$ cat config.mk
export PLATFORM = asap7
export DESIGN_NAME = core_sequencer_flat
export DESIGN_NICKNAME = d
export VERILOG_FILES = /design/src/rtl/core_pkg.sv /design/src/rtl/core_sequencer_if.sv /design/src/rtl/core_sequencer.sv /design/src/flat_wrapper.sv
export SDC_FILE = /design/constraint.sdc
export NUM_CORES = 1
export LEC_CHECK = 0
export BUFFER_PORTS_ARGS = -buffer_cell BUFx2_ASAP7_75t_R
export CORE_AREA = 1 1 5.1 5.3
export CORNER = BC
export CTS_CLUSTER_SIZE = 28
export DETAILED_ROUTE_END_ITERATION = 8
export DIE_AREA = 0 0 6.1 6.3
export MAX_ROUTING_LAYER = M5
export PLACE_DENSITY_LB_ADDON = 0.1
export SLEW_MARGIN = 0
export SYNTH_ARGS = -nofsm -noshare
export SYNTH_HDL_FRONTEND = slang
export SYNTH_SLANG_ARGS = --single-unit
$ cat constraint.sdc
# times in ps, capacitances in fF
create_clock -name clk -period 280 [get_ports clk]
set_clock_uncertainty 15 [all_clocks]
set_input_delay 56 -clock clk [delete_from_list [all_inputs] [get_ports clk]]
set_output_delay 56 -clock clk [all_outputs]
set_load 10 [all_outputs]
$ cat src/rtl/core_pkg.sv
// core_pkg: shared types for the core sequencer.
//   state_t  - sequencer state encoding
//   PH_*     - bit positions of the one-hot phase vector
//   PHASE_W  - width of the phase vector
//   ICNT_W   - width of the retired-instruction counter
package core_pkg;

  localparam int unsigned PHASE_W = 5;
  localparam int unsigned ICNT_W  = 16;

  localparam int unsigned PH_FETCH  = 0;
  localparam int unsigned PH_DECODE = 1;
  localparam int unsigned PH_EXEC   = 2;
  localparam int unsigned PH_MEM    = 3;
  localparam int unsigned PH_WB     = 4;

  typedef enum logic [2:0] {
    IDLE,
    FETCH,
    DECODE,
    EXEC,
    MEM,
    WB,
    HALTED
  } state_t;

endpackage

$ cat src/rtl/core_sequencer_if.sv
// core_sequencer_if: shared memory-port handshake between the sequencer and memory.
//   mem_req      - access request (sequencer -> memory)
//   mem_we       - request is a store
//   mem_sel_data - address mux: 0 = PC (fetch), 1 = data address
//   mem_ack      - memory completes the current request this cycle
// Modports: master (sequencer side), slave (memory side).
interface core_sequencer_if;

  logic mem_req;
  logic mem_we;
  logic mem_sel_data;
  logic mem_ack;

  modport master (
    output mem_req,
    output mem_we,
    output mem_sel_data,
    input  mem_ack
  );

  modport slave (
    input  mem_req,
    input  mem_we,
    input  mem_sel_data,
    output mem_ack
  );

endinterface

$ cat src/rtl/core_sequencer.sv
// core_sequencer: multi-cycle fetch/decode/execute/memory/writeback phase
// controller for the 16-bit core, sharing one memory port between fetch and
// data access via a req/ack handshake.
// Ports:
//   clk, rst                 - clock, asynchronous active-high reset
//   start, step, stop        - run control pulses
//   dec_*                    - decoder decisions for the instruction in IR
//   bus (master)             - memory handshake: mem_req/mem_we/mem_sel_data/mem_ack
//   ir_we ... pc_load        - single-cycle datapath write strobes
//   phase                    - one-hot {WB,MEM,EXEC,DECODE,FETCH}
//   busy, halted             - run status
//   instr_cnt                - retired-instruction count (CORE_SEQ_ICOUNT_EN only)
// Strobes and status are decoded combinationally from the state register, so
// an asynchronous reset drops mem_req immediately.
// Build option: define CORE_SEQ_ICOUNT_EN to include the instr_cnt counter/port.
module core_sequencer
  import core_pkg::*;
(
  input  logic                clk,
  input  logic                rst,
  input  logic                start,
  input  logic                step,
  input  logic                stop,
  input  logic                dec_halt,
  input  logic                dec_mem_rd,
  input  logic                dec_mem_wr,
  input  logic                dec_reg_we,
  input  logic                dec_flag_we,
  input  logic                dec_pc_load,
  core_sequencer_if.master    bus,
  output logic                ir_we,
  output logic                pc_inc,
  output logic                dr_we,
  output logic                mdr_we,
  output logic                flag_we,
  output logic                rf_we,
  output logic                pc_load,
  output logic [PHASE_W-1:0]  phase,
  output logic                busy,
  output logic                halted
`ifdef CORE_SEQ_ICOUNT_EN
  ,
  output logic [ICNT_W-1:0]   instr_cnt
`endif
);

  state_t state, state_d;
  logic   step_mode, step_mode_d;
  logic   stop_pend, stop_pend_d;
  logic   req, we, sel_data;

  assign bus.mem_req      = req;
  assign bus.mem_we       = we;
  assign bus.mem_sel_data = sel_data;

  // State and run-control registers
  always_ff @(posedge clk or posedge rst) begin
    if (rst) begin
      state     <= IDLE;
      step_mode <= 1'b0;
      stop_pend <= 1'b0;
    end else begin
      state     <= state_d;
      step_mode <= step_mode_d;
      stop_pend <= stop_pend_d;
    end
  end

  // Next-state and strobe decode
  always_comb begin
    state_d     = state;
    step_mode_d = step_mode;
    stop_pend_d = stop_pend;
    req         = 1'b0;
    we          = 1'b0;
    sel_data    = 1'b0;
    ir_we       = 1'b0;
    pc_inc      = 1'b0;
    dr_we       = 1'b0;
    mdr_we      = 1'b0;
    flag_we     = 1'b0;
    rf_we       = 1'b0;
    pc_load     = 1'b0;
    phase       = '0;
    busy        = 1'b0;
    halted      = 1'b0;

    unique case (state)
      IDLE: begin
        stop_pend_d = 1'b0;
        // A simultaneous stop vetoes both start and step
        if (!stop) begin
          if (start) begin
            state_d     = FETCH;
            step_mode_d = 1'b0;
          end else if (step) begin
            state_d     = FETCH;
            step_mode_d = 1'b1;
          end
        end
      end

      FETCH: begin
        busy            = 1'b1;
        phase[PH_FETCH] = 1'b1;
        req             = 1'b1;
        if (bus.mem_ack) begin
          ir_we   = 1'b1;
          pc_inc  = 1'b1;
          state_d = DECODE;
        end
      end

      DECODE: begin
        busy             = 1'b1;
        phase[PH_DECODE] = 1'b1;
        state_d          = dec_halt ? HALTED : EXEC;
      end

      EXEC: begin
        busy           = 1'b1;
        phase[PH_EXEC] = 1'b1;
        dr_we          = 1'b1;
        flag_we        = dec_flag_we;
        state_d        = (dec_mem_rd || dec_mem_wr) ? MEM : WB;
      end

      MEM: begin
        busy          = 1'b1;
        phase[PH_MEM] = 1'b1;
        req           = 1'b1;
        sel_data      = 1'b1;
        we            = dec_mem_wr;
        if (bus.mem_ack) begin
          mdr_we  = dec_mem_rd;
          state_d = WB;
        end
      end

      WB: begin
        busy         = 1'b1;
        phase[PH_WB] = 1'b1;
        rf_we        = dec_reg_we;
        pc_load      = dec_pc_load;
        state_d      = (step_mode || stop_pend) ? IDLE : FETCH;
        stop_pend_d  = 1'b0;
      end

      HALTED: begin
        halted = 1'b1;
      end

      default: begin
        state_d = IDLE;
      end
    endcase

    // Remember a stop seen mid-instruction; WB consumes it at the boundary
    if (stop && busy && state != WB) begin
      stop_pend_d = 1'b1;
    end
  end

`ifdef CORE_SEQ_ICOUNT_EN
  // Retired-instruction counter, wraps naturally
  always_ff @(posedge clk or posedge rst) begin
    if (rst) begin
      instr_cnt <= '0;
    end else if (state == WB) begin
      instr_cnt <= instr_cnt + ICNT_W'(1);
    end
  end
`endif

endmodule

$ cat src/flat_wrapper.sv
// flat-port wrapper written by rule: the top's interface ports become plain ports
module core_sequencer_flat import core_pkg::*;
  (clk, rst, start, step, stop, dec_halt, dec_mem_rd, dec_mem_wr, dec_reg_we, dec_flag_we, dec_pc_load, ir_we, pc_inc, dr_we, mdr_we, flag_we, rf_we, pc_load, phase, busy, halted, bus_mem_req, bus_mem_we, bus_mem_sel_data, bus_mem_ack);
  core_sequencer_if bus_i ();
  input  logic clk;
  input  logic rst;
  input  logic start;
  input  logic step;
  input  logic stop;
  input  logic dec_halt;
  input  logic dec_mem_rd;
  input  logic dec_mem_wr;
  input  logic dec_reg_we;
  input  logic dec_flag_we;
  input  logic dec_pc_load;
  output logic ir_we;
  output logic pc_inc;
  output logic dr_we;
  output logic mdr_we;
  output logic flag_we;
  output logic rf_we;
  output logic pc_load;
  output logic [PHASE_W-1:0] phase;
  output logic busy;
  output logic halted;
  output wire logic [$bits(bus_i.mem_req)-1:0] bus_mem_req;
  output wire logic [$bits(bus_i.mem_we)-1:0] bus_mem_we;
  output wire logic [$bits(bus_i.mem_sel_data)-1:0] bus_mem_sel_data;
  input wire logic [$bits(bus_i.mem_ack)-1:0] bus_mem_ack;
  assign bus_mem_req = bus_i.mem_req;
  assign bus_mem_we = bus_i.mem_we;
  assign bus_mem_sel_data = bus_i.mem_sel_data;
  assign bus_i.mem_ack = bus_mem_ack;
  core_sequencer u_core (.clk(clk), .rst(rst), .start(start), .step(step), .stop(stop), .dec_halt(dec_halt), .dec_mem_rd(dec_mem_rd), .dec_mem_wr(dec_mem_wr), .dec_reg_we(dec_reg_we), .dec_flag_we(dec_flag_we), .dec_pc_load(dec_pc_load), .bus(bus_i), .ir_we(ir_we), .pc_inc(pc_inc), .dr_we(dr_we), .mdr_we(mdr_we), .flag_we(flag_we), .rf_we(rf_we), .pc_load(pc_load), .phase(phase), .busy(busy), .halted(halted));
endmodule
## Word level (Yosys, flattened, before mapping)

Index checks and enable logic that the tools add are counted.

- Input bits: 12
- Output and inout port bits: 17
- Register bits: 5
- Logic and storage cells: 57

- Equality and inequality tests: 11
- Reductions and logical operators: 12
- Bitwise logic cells: 2
- Mux-type cells: 29

Operator list:

| operator | number |
|---|---|
| $mux W1 | 22 |
| $pmux W3 S7 | 1 |
| $mux W3 | 6 |
| $eq A3 B3 Y1 const B | 3 |
| $eq A3 B2 Y1 const B | 2 |
| $ne A2 B2 Y1 const B | 3 |
| $ne A3 B3 Y1 const B | 2 |
| $reduce_and A5 Y1 | 1 |
| $reduce_or A5 Y1 | 1 |
| $reduce_bool A2 Y1 | 2 |
| $reduce_or A2 Y1 | 2 |
| $eq A3 B1 Y1 const B | 1 |
| $logic_not A3 Y1 | 1 |
| $reduce_and A3 Y1 | 1 |
| $logic_and A1 B1 Y1 | 2 |
| $logic_or A1 B1 Y1 | 2 |
| $not A1 Y1 | 2 |

## Longest topological paths before layout

- Depth in word-level cells: 6
- Gate-level depth with buffers: 5
- Gate-level depth less buffers: 4

## Worst setup path before layout

OpenSTA, ideal clock, no wires.

- Path type: register to output
- From: reg u_core.state[2]
- To: out mdr_we
- Arrival: 167.9 ps
- Buffers on the path: 1
- Data required time: 209.0 ps
- Setup slack: 41.1 ps
- Stages on the path, launching flop included: 5
- Cells stage by stage: DFFASRHQNx1 -> BUFx6f -> INVx1 -> AND3x1 -> AND3x1

- Cells in the longest elaborated chain, start to end: 2

RTL lines:

| element | RTL line | text |
|---|---|---|
| start, declared | core_sequencer.sv:47 | `state_t state, state_d;` |
| start signal, assigned | core_sequencer.sv:63 | `state <= state_d;` |
| $eq A3 B3 Y1 | core_sequencer.sv:88 | `unique case (state)` |
| $mux W1 | core_sequencer.sv:88 |  |
| end, declared | flat_wrapper.sv:19 | `output logic mdr_we;` |

Every way passes these cells.

## Final worst setup path

Ends and elaborated chain as after synthesis.

==> flow_summary_export.csv <==
group,metric,value,unit
cells_and_area,area_growth,42.3,%
worst_setup_path,crit_buf_inv,2,
timing,fmax,3850,MHz
worst_setup_path,cp_cell_sequence,"INVx1 -> AND3x1 -> AND3x1 -> BUFx2",
job,maxCapViolCount,0,
worst_setup_path,worst_path_largest_cell_delay,66,ps
timing,fin_crit_sh,0.929,
timing,period_needed,260,ps
worst_setup_path,path_common_cell,"AND3x1",
placement,gp_congestion,0.557,
synthesis,ys_ff_latch,5,
synthesis,ys.flop_type,"DFFASRHQNx1",
synthesis,avgSynthCellArea,0.121,um^2
floorplanning,fp.dieH,6.30,um
global_routing,grt_usage,0.0620,
clocking,clock-sinks,5,
placement,numPortBuffers,28,
power_and_ir_drop,power.leakage,0.00525,uW
worst_setup_path,cp.arrival,189,ps
clocking,clk_path_buf_depth,2,
clocking,postCtsSetupRepairBufs,0,
clocking,clkTransAtPathRegs,9,ps
global_routing,grt_pass1_wl,231,um
synthesis,ys_seq_area_frac,0.279,
floorplanning,die_x,6.10,um
timing,grt_setup_unrepaired,"no",
drt,first_pass_iters,3,
synthesis,ys_top_cells_by_count,"7 x AND2x2, 7 x AND3x1, 6 x INVx1, 5 x DFFASRHQNx1, 4 x NOR2x1",
cells_and_area,antenna-diode-count,0,
clocking,cts_buffers,3,
timing,worst_slew_margin_rel,0.794,
clocking,cts_root_buf,"BUFx2",
clocking,tritoncts,"built",
worst_setup_path,cp.required,209,ps
worst_setup_path,reg2reg_slack,95,ps
floorplanning,core,16.4,um^2
timing,drv_slew,0,
min_path,hold_class,"in2async",
drt,wl_per_cell,1.17,um
global_routing,grt-ovfl-total,0,
timing,setup_tns,0,ps
worst_setup_path,critPathKind,"reg2out",
timing,hold_ws,17.7,ps
floorplanning,start_util,0.414,
worst_setup_path,startpoint_type,"register",
run_status,status,"complete, no violations",
clocking,clock_latency,26,ps
synthesis,synthDominantCellAreaShare,0.279,
synthesis,syn_inst,56,
floorplanning,top_level_ports,29,
drt,viasPerCell,4.79,
timing,hold_viol_final,0,
cells_and_area,fin_nets,100,
drt,vias,561,
worst_setup_path,end_kind,"output pin",
drt,postRouteAntennaNets,0,
worst_setup_path,cp_top_family,"flip-flops",
synthesis,yosysWarnings,1,
synthesis,synth_area_leaders,"DFFASRHQNx1 28%, AND2x2 9.0%, AND3x1 9.0%, NOR2x1 5.2%, OA21x2 4.5%",
clocking,cts.htree.levels,1,
drt,drc,0,
timing,setup-violations-final,0,
floorplanning,die_area,38.4,um^2
synthesis,syn_area,6.79,um^2
drt,drtIter0Drc,6,
cells_and_area,final_layout_size_suffix_gt1_frac,0.540,
synthesis,synthArstFlopShare,1.00,
worst_setup_path,cp.depth,4,
drt,drt_wl_total,137,um
power_and_ir_drop,vdd_drop_max,0.00662,V
global_routing,first_global_vias,591,
synthesis,synth_top_area_cell,"DFFASRHQNx1",
worst_setup_path,cp_max_fo,9,
floorplanning,fp-row-count,15,
worst_setup_path,cp_slowest_cell,"DFFASRHQNx1",
worst_setup_path,reg2reg_depth,4,
clocking,ctsHoldBuffers,0,
timing,worstMarginPinSlew,65.9,ps
clocking,cts-resized-gates,0,
synthesis,synthDistinctLibCells,23,
placement,dp_hpwl,120,um
power_and_ir_drop,power.density,37800,mW/mm^2
global_routing,grt_max_degree,11,
worst reg2reg max path, stage delays in order, from the launching register on:
cell         delay (ps)
DFFASRHQNx1          66
XNOR2x1              28
OR3x2                30
NAND3x1              14
OA21x2               18
state kept, by name (all words and copies together) (netlist names):
| register | flops |
|---|---|
| u_core.state | 3 |
| u_core.step_mode | 1 |
| u_core.stop_pend | 1 |
area by class of cell:
| cell class | instances | area [um^2] |
|---|---|---|
| Tie cell | 5 | 0.219 |
| Timing Repair Buffer | 29 | 2.13 |
| Multi-Input combinational cell | 38 | 3.99 |
| Clock buffer | 4 | 0.292 |
| Inverter | 6 | 0.262 |
| Tap cell | 30 | 0.875 |
| Fill cell | 109 | 6.74 |
| Sequential cell | 5 | 1.90 |
per-layer routing:
metal  track usage  vias to the layer above  part of all wire  routed length [um]
M7               -                        -                 0                   0
M3          0.0846                       34              0.44                  60
M6               -                        0                 0                   0
M5          0.0381                        0             0.080                  11
M2          0.0920                      274              0.39                  53
M4          0.0218                       18             0.088                  12
M1               -                      235                 -                   -
through the flow:
| stage | util | cells | instance area (um^2) | total power (uW) | setup WS [ps] |
|---|---|---|---|---|---|
| 2_1_floorplan | - | 60 | 6.97 | 308 | 41.1 |
| 3_3_place_gp | 0.572 | 113 | 9.37 | 339 | 48.9 |
| 3_5_place_dp | 0.572 | 113 | 9.37 | 339 | 48.7 |
| 4_1_cts | 0.589 | 117 | 9.67 | 368 | 19.8 |
| 5_1_grt | 0.589 | 117 | 9.67 | 377 | 12.7 |
| 6_report | 0.589 | 117 | 9.67 | 366 | 20.0 |
where the power goes:
part | total (uW) | switching (uW) | leakage, uW | internal (uW)
sequential | 65.9 | 19.6 | 0.000577 | 46.3
clock | 29.2 | 10.5 | 0.000174 | 18.7
combinational | 271 | 173 | 0.00450 | 98.0
total | 366 | 203 | 0.00525 | 163
placed cells by master, fill, tap and decap left out, drive strengths merged:
cell type / netlist / routed
AND2: 7 / 7
AND3: 8 / 8
AO21: 3 / 3
AO22: 1 / 1
AO31: 1 / 1
AOI21: 1 / 1
AOI22: 1 / 1
BUF: 6 / 33
DFFASRHQN: 5 / 5
INV: 6 / 6
NAND2: 2 / 2
NAND3: 1 / 1
NOR2: 4 / 4
OA21: 3 / 3
OAI21: 2 / 2
OR2: 1 / 1
OR3: 2 / 2
TIEHI: 1 / 5
XNOR2: 1 / 1
worst paths after layout:
check	start	endpoint
setup / recovery	u_core.state[2]	mdr_we
hold / removal	rst	u_core.state[0]
setup reg to reg	u_core.state[2]	u_core.state[0]
hold reg to reg	u_core.step_mode	u_core.step_mode
max in group asynchronous	rst	u_core.state[2]
min in group clk	start	u_core.step_mode
cell families (layout without fill, tap and decap cells):
kind of cell | Yosys count | after routing | synth area share
xor gates and xnor gates | 1 | 1 | 0.0258
DFF | 5 | 5 | 0.279
and+or+nand+nor | 25 | 25 | 0.352
other | 1 | 5 | 0.00644
buffers and inverters | 12 | 39 | 0.127
AOI/OAI and AO/OA | 12 | 12 | 0.210
No activity file was read; power rests on OpenSTA's default activity.
